<file path="config.mk">
export PLATFORM = ihp-sg13g2
export DESIGN_NAME = otter_io_timer
export DESIGN_NICKNAME = d
export VERILOG_FILES = /design/src/rtl/otter_io_timer.sv
export SDC_FILE = /design/constraint.sdc
export NUM_CORES = 1
export LEC_CHECK = 0
export BUFFER_PORTS_ARGS = -buffer_cell sg13g2_buf_2
export CAP_MARGIN = 20
export CORE_MARGIN = 20
export CORE_UTILIZATION = 40
export DETAILED_ROUTE_END_ITERATION = 12
export HOLD_SLACK_MARGIN = 0.15
export SLEW_MARGIN = 20
export SYNTH_ARGS = -nofsm -noshare
export SYNTH_HDL_FRONTEND = slang
export SYNTH_SLANG_ARGS = --single-unit
</file>
<file path="constraint.sdc">
create_clock -name CLK -period 1.7 [get_ports CLK]
set_input_delay 0.34 -clock CLK [delete_from_list [all_inputs] [get_ports CLK]]
set_output_delay 0.34 -clock CLK [all_outputs]
set_load 0.02 [all_outputs]
</file>
<file path="src/rtl/otter_io_timer.sv">
// ============================================================================
// otter_io_timer
// ----------------------------------------------------------------------------
// Memory-mapped countdown timer on the OTTER IOBUS. The MCU writes and reads
// four 32-bit registers in a 16-byte window at BASE_ADDR; the timer raises a
// level interrupt (INTR) when its count expires with interrupts enabled.
//
// Register map (offset = IOBUS_ADDR[3:2], IOBUS_ADDR[1:0] ignored):
//   0x0 CTRL   R/W  bit0 EN, bit1 AR (auto-reload), bit2 IE,
//                   [15:8] PRESCALE (only with OTTER_TIMER_PRESCALE_EN)
//   0x4 LOAD   R/W  reload value; a write also loads COUNT
//   0x8 COUNT  RO   current count, writes ignored
//   0xC STATUS      bit0 EXP, sticky; write 1 to clear
//
// Bus protocol: there is no valid/ready handshake and no wait state. A write
// is accepted on every rising CLK edge where IOBUS_WR=1 and the address is in
// the window; read data on IOBUS_IN is combinational from IOBUS_ADDR and the
// registers in the same cycle. Unselected addresses read 0.
//
// Configuration macro:
//   OTTER_TIMER_PRESCALE_EN  defined   -> 8-bit prescaler, tick when PS==PRESCALE
//                            undefined -> tick every cycle while EN=1,
//                                         CTRL[15:8] reads 0, writes ignored
//
// Ports:
//   CLK         system clock (shared with the MCU)
//   RST_N       asynchronous active-low reset
//   IOBUS_ADDR  byte address from the MCU
//   IOBUS_OUT   write data from the MCU
//   IOBUS_WR    write strobe
//   IOBUS_IN    read data to the MCU
//   INTR        level interrupt request, EXP & IE
// ============================================================================
module otter_io_timer #(
    parameter logic [31:0] BASE_ADDR = 32'h1100_0100
) (
    input  logic        CLK,
    input  logic        RST_N,
    input  logic [31:0] IOBUS_ADDR,
    input  logic [31:0] IOBUS_OUT,
    input  logic        IOBUS_WR,
    output logic [31:0] IOBUS_IN,
    output logic        INTR
);

    localparam logic [1:0] OFF_CTRL   = 2'd0;
    localparam logic [1:0] OFF_LOAD   = 2'd1;
    localparam logic [1:0] OFF_COUNT  = 2'd2;
    localparam logic [1:0] OFF_STATUS = 2'd3;

    // ------------------------------------------------------------------
    // Address decode
    // ------------------------------------------------------------------
    logic       sel;
    logic [1:0] offset;
    logic       wr_ctrl;
    logic       wr_load;
    logic       wr_status;
    logic       unused_addr_bits;

    assign sel       = (IOBUS_ADDR[31:4] == BASE_ADDR[31:4]);
    assign offset    = IOBUS_ADDR[3:2];
    assign wr_ctrl   = IOBUS_WR && sel && (offset == OFF_CTRL);
    assign wr_load   = IOBUS_WR && sel && (offset == OFF_LOAD);
    assign wr_status = IOBUS_WR && sel && (offset == OFF_STATUS);

    // Byte-lane bits carry no meaning for this word-only peripheral.
    assign unused_addr_bits = ^IOBUS_ADDR[1:0];

    // ------------------------------------------------------------------
    // Register state
    // ------------------------------------------------------------------
    logic        en_q;
    logic        ar_q;
    logic        ie_q;
    logic [31:0] load_q;
    logic [31:0] count_q;
    logic        exp_q;
    logic [7:0]  prescale_rd;

    logic        tick;
    logic        count_zero;
    logic        expire;

    assign count_zero = (count_q == 32'd0);

    // A LOAD write on a tick edge takes priority: the tick is consumed by the
    // write, so no decrement and no expiry happen on that edge.
    assign expire = tick && count_zero && !wr_load;

`ifdef OTTER_TIMER_PRESCALE_EN
    // ------------------------------------------------------------------
    // Prescaler: PS counts 0..PRESCALE while enabled, ticking on the match.
    // Holding PS at 0 while disabled means an EN 0->1 write always starts a
    // fresh prescale period, so the first tick is PRESCALE+1 cycles later.
    // ------------------------------------------------------------------
    logic [7:0] prescale_q;
    logic [7:0] ps_q;

    assign tick        = en_q && (ps_q == prescale_q);
    assign prescale_rd = prescale_q;

    always_ff @(posedge CLK or negedge RST_N) begin
        if (!RST_N) begin
            ps_q       <= 8'd0;
            prescale_q <= 8'd0;
        end else begin
            if (!en_q || tick) begin
                ps_q <= 8'd0;
            end else begin
                ps_q <= ps_q + 8'd1;
            end
            if (wr_ctrl) begin
                prescale_q <= IOBUS_OUT[15:8];
            end
        end
    end
`else
    // No prescaler: every enabled cycle is a tick.
    assign tick        = en_q;
    assign prescale_rd = 8'd0;
`endif

    // ------------------------------------------------------------------
    // CTRL, LOAD/COUNT and STATUS
    // ------------------------------------------------------------------
    always_ff @(posedge CLK or negedge RST_N) begin
        if (!RST_N) begin
            en_q    <= 1'b0;
            ar_q    <= 1'b0;
            ie_q    <= 1'b0;
            load_q  <= 32'd0;
            count_q <= 32'd0;
            exp_q   <= 1'b0;
        end else begin
            // Software CTRL write overrides the one-shot hardware EN clear.
            if (wr_ctrl) begin
                en_q <= IOBUS_OUT[0];
                ar_q <= IOBUS_OUT[1];
                ie_q <= IOBUS_OUT[2];
            end else if (expire && !ar_q) begin
                en_q <= 1'b0;
            end

            if (wr_load) begin
                load_q  <= IOBUS_OUT;
                count_q <= IOBUS_OUT;
            end else if (tick) begin
                if (!count_zero) begin
                    count_q <= count_q - 32'd1;
                end else if (ar_q) begin
                    count_q <= load_q;
                end
                // One-shot expiry leaves COUNT parked at zero.
            end

            // Expiry beats a simultaneous write-1-clear so no event is lost.
            if (expire) begin
                exp_q <= 1'b1;
            end else if (wr_status && IOBUS_OUT[0]) begin
                exp_q <= 1'b0;
            end
        end
    end

    // ------------------------------------------------------------------
    // Read mux and interrupt
    // ------------------------------------------------------------------
    always_comb begin
        IOBUS_IN = 32'd0;
        if (sel) begin
            case (offset)
                OFF_CTRL:   IOBUS_IN = {16'd0, prescale_rd, 5'd0, ie_q, ar_q, en_q};
                OFF_LOAD:   IOBUS_IN = load_q;
                OFF_COUNT:  IOBUS_IN = count_q;
                OFF_STATUS: IOBUS_IN = {31'd0, exp_q};
                default:    IOBUS_IN = 32'd0;
            endcase
        end
    end

    assign INTR = exp_q && ie_q;

endmodule

</file>
# Word-level counts from Yosys, hierarchy flattened
# Cells that the tools add are included.
# op_classes
n_addsub	1
n_eq_ne	5
n_mux	10
n_reduce_logical	17
# op_table
op	n
2-to-1 mux 32 bit	5
case mux 32 bit (4 select lines)	1
zero test 32 bit	1
subtractor 32 x 1 -> 32 bit (second input constant)	1
== test 28 x 25 -> 1 bit (second input constant)	1
logical AND 1 bit	9
nonzero test 2 bit	3
== test 2 bit (second input constant)	2
2-to-1 mux 1 bit	4
inequality test 3 bit (second input constant)	1
== test 2 x 1 -> 1 bit (second input constant)	1
zero test 1 bit	2
zero test 2 bit	1
AND reduction 2 bit	1
# totals
reg_bits	68
output_inout_bits	33
elab_cells	39

# Depth between registers and ports, before layout
# Gate-level depths: netlist of run 1.
# depth
word_depth	8
depth_mapped	10
mapped_depth_nobuf	6

# Worst setup path before layout of run 1
# Ideal clock, no wire load.
# synth_path
kind	in2out
startpoint	input IOBUS_ADDR[29]
endpoint	output IOBUS_IN[10]
arrival_ns	1.241
slack_ns	0.119
cell_stages	6
n_path_buf	2
path_cell_list	or4_1 nand3b_1 or3_1 buf_1 buf_1 nor2_1
# synth_between
elab_chain_cells	2
# synth_rtl
element	line	rtl
start: declaration	39	input logic [31:0] IOBUS_ADDR,
== test 28 x 25 -> 1 bit	61	assign sel = (IOBUS_ADDR[31:4] == BASE_ADDR[31:4]);
2-to-1 mux 32 bit	171	if (sel) begin
end: declaration	42	output logic [31:0] IOBUS_IN,
# No other way between the ends.

# Final worst setup path of run 1
# layout_path
startpoint	input IOBUS_ADDR[29]
endpoint	output IOBUS_IN[14]
# The elaborated chain is that of the path after synthesis.

==> results of run 1 <==
## layout make-up
cell class | count | area [µm²]
Fill cell | 1083 | 8810
Multi-Input combinational cell | 361 | 3870
Sequential cell | 68 | 3330
Timing Repair Buffer | 183 | 1850
Clock buffer | 17 | 749
Inverter | 37 | 201
Clock inverter | 12 | 65.3
## metrics by stage
stage	worst slack, ps	hold slack, ps	area [µm²]
finish	41.1	227	10100
global route	-15.6	216	10100
CTS	24.2	212	9790
global placement	-67.6	285	8970
detailed placement	-81.9	297	8970
floorplan	119	271	7750
## metal layers
metal / share of wire [%] / routed length [µm] / track usage, % / vias up
Metal1: - / - / - / 2189
Metal2: 55 / 10700 / 21.1 / 1932
Metal3: 41 / 8090 / 12.6 / 110
Metal4: 3.5 / 692 / 0.0712 / 0
Metal5: 0 / 0 / 0 / -
## registers in the layout, indices dropped and copies added (netlist names)
name	cells
load_q	32
ie_q	1
ar_q	1
exp_q	1
count_q	32
en_q	1
## how the worst min path moves through the flow
| stage | endpoint | depth (start not counted) |
|---|---|---|
| after floorplan | load_q[10]$_DFFE_PN0P_ | 2 |
| after global placement | load_q[21]$_DFFE_PN0P_ | 2 |
| final | load_q[16]$_DFFE_PN0P_ | 3 |
| after CTS | load_q[2]$_DFFE_PN0P_ | 3 |
| after global routing | load_q[13]$_DFFE_PN0P_ | 3 |
| after detailed placement | load_q[10]$_DFFE_PN0P_ | 2 |
## worst max-delay path: cells and delay by family
kind	cells	cell delay (ps)
buf+inv	4	370
simple gates	4	600
## cell usage in the layout, fill, tap and decap left out, types with 9 or more instances in the layout
master and count:
buf_16 18, nor4_1 18, inv_1 49, a22oi_1 40, dfrbpq_1 68, nor3_1 9
nor2_1 28, o21ai_1 63, nand2b_1 15, nor2b_1 12, nor4_2 10, mux2_1 25
nor2_2 18, buf_2 104, buf_8 14, buf_1 58, a21oi_1 25, nand3_1 19
nand2_1 26
## power by group
part           internal, mW  switching, mW
Sequential             2.03    0.000000105
Combinational        0.0690         0.0759
Clock                  1.43          0.599
Total                  3.53          0.674
## cells by family (layout without fill, tap and decap cells)
family          after synthesis  count (layout)  synth area share, %
compound gates              133             133                 16.7
buf+inv                      74             249                 8.29
simple gates                199             199                 25.1
flops                        68              68                 43.0
xor+xnor                      3               3                0.562
mux                          26              26                 6.34
## repair_timing
action,in CTS,in global routing
resized for setup,0,35
setup endpoints to repair,0,28
hold buffers,0,0
setup buffers,0,4
==> flow_metrics.py, run 1 <==
metrics = {
    "worst_setup_path": {
        "setup.worst_path.start": "IOBUS_ADDR[29]",
        "timing.critical_path.to": "IOBUS_IN[14]",
        "r2r_end": "count_q[15]$_DFFE_PN0P_",
        "critPathMaxStageDelay_ps": 210,
        "required_ps": 1360,
        "worstPathArrival_ps": 1320,
        "reg2regPathDepth": 7,
        "endpoint_kind": "primary output",
        "path_cells": "buf_8, or4_1, nand3b_1, or3_1, buf_2, buf_8, nor2_1, buf_2",
        "r2r_slack_ps": 70,
        "worst-setup-path-type": "input pin to primary output",
        "crit_path_max_fanout": 8,
        "timing.critical_path.slowest_stage_cell": "or4_1",
        "worst_r2r_startpoint": "count_q[25]$_DFFE_PN0P_",
        "setup.worst_path.start_class": "input pin",
    },
    "synthesis": {
        "syn_avg_cell_area_um2": 15.4,
        "count_of_different_cell_masters_after_synthesis": 35,
        "synth_largest_area_cell": "dfrbpq_1",
        "synth_top_area_share_pct": 43.0,
        "netlist_instances": 503,
        "synth-seq-area-share_pct": 43.0,
        "ys_seq_elements": 68,
        "postSynthNetCount": 570,
        "dominantRegCellSynth": "dfrbpq_1",
        "ys_top_cells_by_area": "dfrbpq_1 43%, o21ai_1 7.4%, mux2_1 5.9%",
        "most_frequent_cell_after_synthesis": "dfrbpq_1",
        "post_synth_most_frequent_cells": "68 x dfrbpq_1, 63 x o21ai_1, 45 x nor2_1",
        "warnings_synthesis": 1,
        "post_syn_area_um2": 7750,
    },
    "status": {
        "outcome": "finished with violations",
        "failed_checks": "fanout limit",
    },
    "floorplanning": {
        "design.portCount": 100,
        "chipHeight_um": 179,
        "std_cell_rows": 36,
        "placeableCoreArea_um2": 18900,
        "die_width_um": 179,
        "fp.dieArea_um2": 32100,
        "tapCellCount": 0,
        "initial_core_util_pct": 41.1,
    },
    "global_routing": {
        "track_usage_pct": 8.19,
        "overflow": 0,
        "grt_antenna_before_repair": 0,
        "grt_max_degree": 17,
        "grt_first_pass_wirelength_mm": 29.5,
        "grt_pass1_vias": 4367,
    },
    "pwr": {
        "power_density_nw_per_um2": 418,
        "power.leakage_nw": 617,
        "power.ir.vdd_worst_uv": 4830,
        "design_power_total_mw": 4.21,
    },
    "detailed_routing": {
        "via_count": 4231,
        "routedWlPerCell_um": 28.8,
        "dr.first_iter.drc_count": 197,
        "antenna_left": 0,
        "detail_route.vias_per_cell": 6.24,
        "first_pass_iters": 4,
        "final_wl_mm": 19.5,
        "drc_errors": 0,
    },
    "min_path": {
        "timing.hold.worst.start": "IOBUS_OUT[16]",
        "worstHoldPathType": "input pin to register",
    },
    "timing": {
        "endpoints_failing_hold": 0,
        "slew_limit_headroom_pct": 83.7,
        "worstMarginPinSlew_ps": 410,
        "clock.fmax_ghz": 0.603,
        "clock-skew-final_ps": 3.57,
        "min_period_over_period_pct": 97.6,
        "finalMaxSlewViolations": 0,
        "finalSetupViolations": 0,
        "finalWorstPathRequiredPeriod_ps": 1660,
        "unrepaired_setup_endpoints_after_global_routing": "true",
        "number_of_max_fanout_violations_in_the_final_report": 1,
        "fin_setup_tns_ps": 0,
    },
    "placed_design": {
        "buffer_ports.inserted": 97,
        "hpwl_mm": 15.3,
        "place.detailed.instances": 645,
        "gp_weighted_congestion": 0.502,
    },
    "flow_run": {
        "drv_cap": 0,
    },
    "clock_tree": {
        "cts_tree": "built",
        "htreeDepth": 4,
        "cts_buffers": 17,
        "clockRootBuffer": "buf_8",
        "clock_latency_reported_for_the_late_side_of_the_worst_skew_pair_ps": 290,
        "worst_setup_hold_path_clk_slew_ps": 30,
        "clk_path_buf_depth": 2,
        "clock_sinks": 68,
    },
    "layout": {
        "final_stage_net_count": 735,
        "syn_to_final_growth_pct": 29.8,
        "finish.cell_count_without_fillers": 678,
        "final_util_pct": 53.3,
        "layout_cell_share_with_drive_strength_beyond_1_pct": 26.7,
        "antenna-diode-count": 0,
    },
}
Power figures use the tool's default switching activity.
==> inputs of run 2 (changes only) <==
Settings changed: CELL_PAD_IN_SITES_DETAIL_PLACEMENT set to 0, CELL_PAD_IN_SITES_GLOBAL_PLACEMENT set to 1, CTS_BUF_LIST set to sg13g2_buf_4, PLACE_DENSITY_LB_ADDON set to 0.1.
==> run 2 against run 1 <==
Compared with the run above: combinational power is essentially flat; critical path type unchanged; via count is essentially flat; highest routed layer is now Metal5; global-route usage grew 0.21 points; the flow still finishes with violations (fanout limit).
==> flow_metrics.py, run 2 (synthesis gave the netlist of run 1 again) <==
metrics = {
    "clock_tree": {
        "clk_path_buf_depth": 2,
        "clock_latency_reported_for_the_late_side_of_the_worst_skew_pair_ps": 290,
        "worst_setup_hold_path_clk_slew_ps": 50,
        "clock_sinks": 68,
        "cts_buffers": 17,
        "clockRootBuffer": "buf_4",
        "htreeDepth": 4,
        "cts_tree": "built",
    },
    "worst_setup_path": {
        "critPathMaxStageDelay_ps": 200,
        "r2r_slack_ps": 130,
        "worstPathArrival_ps": 1300,
        "timing.critical_path.slowest_stage_cell": "or4_1",
        "setup.worst_path.start_class": "input pin",
        "required_ps": 1360,
        "endpoint_kind": "primary output",
        "crit_family": "simple AND/OR/NAND/NOR gates",
        "setup.worst_path.start": "IOBUS_ADDR[29]",
        "worst_r2r_startpoint": "count_q[25]$_DFFE_PN0P_",
        "critPathMostFrequentCell": "buf_2",
        "path_cells": "buf_2, or4_1, nand3b_1, or3_1, buf_4, buf_1, nor2_1, buf_2",
        "critPathBufInv": 4,
        "crit_path_max_fanout": 5,
        "worst-setup-path-type": "input pin to primary output",
    },
    "floorplanning": {
        "fp.dieArea_um2": 32100,
        "initial_core_util_pct": 41.1,
        "die_width_um": 179,
        "chipHeight_um": 179,
        "placeableCoreArea_um2": 18900,
        "tapCellCount": 0,
        "std_cell_rows": 36,
        "design.portCount": 100,
    },
    "placed_design": {
        "gp_weighted_congestion": 0.493,
        "place.detailed.instances": 654,
        "buffer_ports.inserted": 97,
        "hpwl_mm": 16.0,
    },
    "layout": {
        "syn_to_final_growth_pct": 21.0,
        "reg_top3": "count_q: 32 flops, load_q: 32 flops",
        "finish.cell_count_without_fillers": 686,
        "antenna-diode-count": 0,
        "layout.cells.most_common_list": "110 x buf_2, 68 x dfrbpq_1, 67 x buf_1, 63 x o21ai_1, 49 x inv_1",
        "most_common_cell_after_layout_fill_and_taps_aside": "buf_2",
        "layout_cell_share_with_drive_strength_beyond_1_pct": 23.8,
        "final_stage_net_count": 743,
    },
    "timing": {
        "slew_limit_headroom_pct": 83.6,
        "min_period_over_period_pct": 96.6,
        "worstMarginPinSlew_ps": 412,
        "finalMaxSlewViolations": 0,
        "number_of_max_fanout_violations_in_the_final_report": 1,
        "unrepaired_setup_endpoints_after_global_routing": "true",
        "finalSetupViolations": 0,
        "clock.fmax_ghz": 0.609,
        "finalWorstPathRequiredPeriod_ps": 1640,
        "clock-skew-final_ps": 8.14,
        "endpoints_failing_hold": 0,
    },
    "global_routing": {
        "track_usage_pct": 8.40,
        "grt_pass1_vias": 4491,
        "grt_antenna_before_repair": 0,
        "grt_max_degree": 17,
        "grt_first_pass_wirelength_mm": 30.1,
        "overflow": 0,
    },
    "detailed_routing": {
        "first_pass_iters": 4,
        "dr.first_iter.drc_count": 176,
        "final_wl_mm": 20.0,
        "routedWlPerCell_um": 29.1,
        "drc_errors": 0,
        "antenna_left": 0,
        "via_count": 4227,
        "detail_route.vias_per_cell": 6.16,
    },
    "pwr": {
        "power_frac_seq_pct": 67.9,
        "comb_pwr_share_pct": 4.8,
        "switching_power_mw": 0.500,
        "power_density_nw_per_um2": 318,
        "design_power_total_mw": 2.98,
        "internal_power_mw": 2.48,
        "power.ir.vdd_worst_uv": 18700,
        "power.leakage_nw": 630,
        "clockPowerShare_pct": 27.3,
        "p_sw_share_pct": 16.8,
    },
    "min_path": {
        "timing.hold.worst.start": "IOBUS_OUT[31]",
        "worstHoldPathType": "input pin to register",
    },
    "status": {
        "failed_checks": "fanout limit",
        "outcome": "finished with violations",
    },
    "flow_run": {
        "drv_cap": 0,
    },
}
[run 2: cell types whose count changed in the layout (fill, tap and decap cells not counted)]
cell	delta
buf_4	+21
nor2b_2	-2
buf_2	+6
nor4_1	-1
buf_16	-18
buf_1	+9
buf_8	-10
nor2_2	-16
nor2b_1	+2
nor4_2	+1
nor2_1	+16
[run 2: cell type report]
type / instances / area (µm²)
clock inverters: 12 / 65.3
multi-input cells: 361 / 3810
repair buffers: 191 / 1720
inverters: 37 / 201
flip-flops and latches: 68 / 3330
fillers: 1171 / 9490
clock buffers: 17 / 247
[run 2: final timing paths]
| kind | cells past startpoint | endpoint |
|---|---|---|
| worst max-delay path | 8 | IOBUS_IN[31] |
| worst min-delay path | 3 | load_q[31]$_DFFE_PN0P_ |
| worst max register to register | 7 | count_q[28]$_DFFE_PN0P_ |
| worst min register to register | 2 | load_q[10]$_DFFE_PN0P_ |
| max in group asynchronous | 3 | load_q[18]$_DFFE_PN0P_ |
| min in group asynchronous | 1 | count_q[9]$_DFFE_PN0P_ |
[run 2: timing repair]
| item | in CTS | in global routing |
|---|---|---|
| setup endpoints to repair | 0 | 32 |
| setup buffers | 0 | 3 |
| resized for setup | 0 | 4 |
| hold buffers | 0 | 0 |
[run 2: routing by layer]
layer	routed length, µm	share of wire [%]	vias to the layer above	track usage (%)
Metal2	10500	53	1956	20.8
Metal4	597	3.0	2	0.128
Metal3	8860	44	67	13.5
Metal1	-	-	2202	-
Metal5	1	0.0050	-	0
[run 2: stage by stage]
stage                     cell area (µm²)  hold WS, ps  utilization [%]  worst slack, ps  setup TNS [ps]
after floorplan                      7750          271                -              119               0
after global placement               9000          291             47.7             23.5               0
after detailed placement             9000          292             47.7             23.9               0
after CTS                            9320          208             49.4             10.4               0
after global routing                 9380          196             49.7            -42.3            -532
final                                9380          219             49.7             58.4               0
[run 2: worst min-delay path, stage by stage]
cell and delay (ps):
buf_2 60, nand2_1 30, o21ai_1 40
[run 2: power by group through the flow]
stage / logic [mW] / registers [mW] / clock network [mW]
6_report: 0.142 / 2.03 / 0.814
5_1_grt: 0.155 / 2.02 / 0.906
4_1_cts: 0.141 / 2.03 / 0.831
3_5_place_dp: 0.141 / 2.05 / 0
3_3_place_gp: 0.139 / 2.05 / 0
2_1_floorplan: 0.0367 / 2.05 / 0
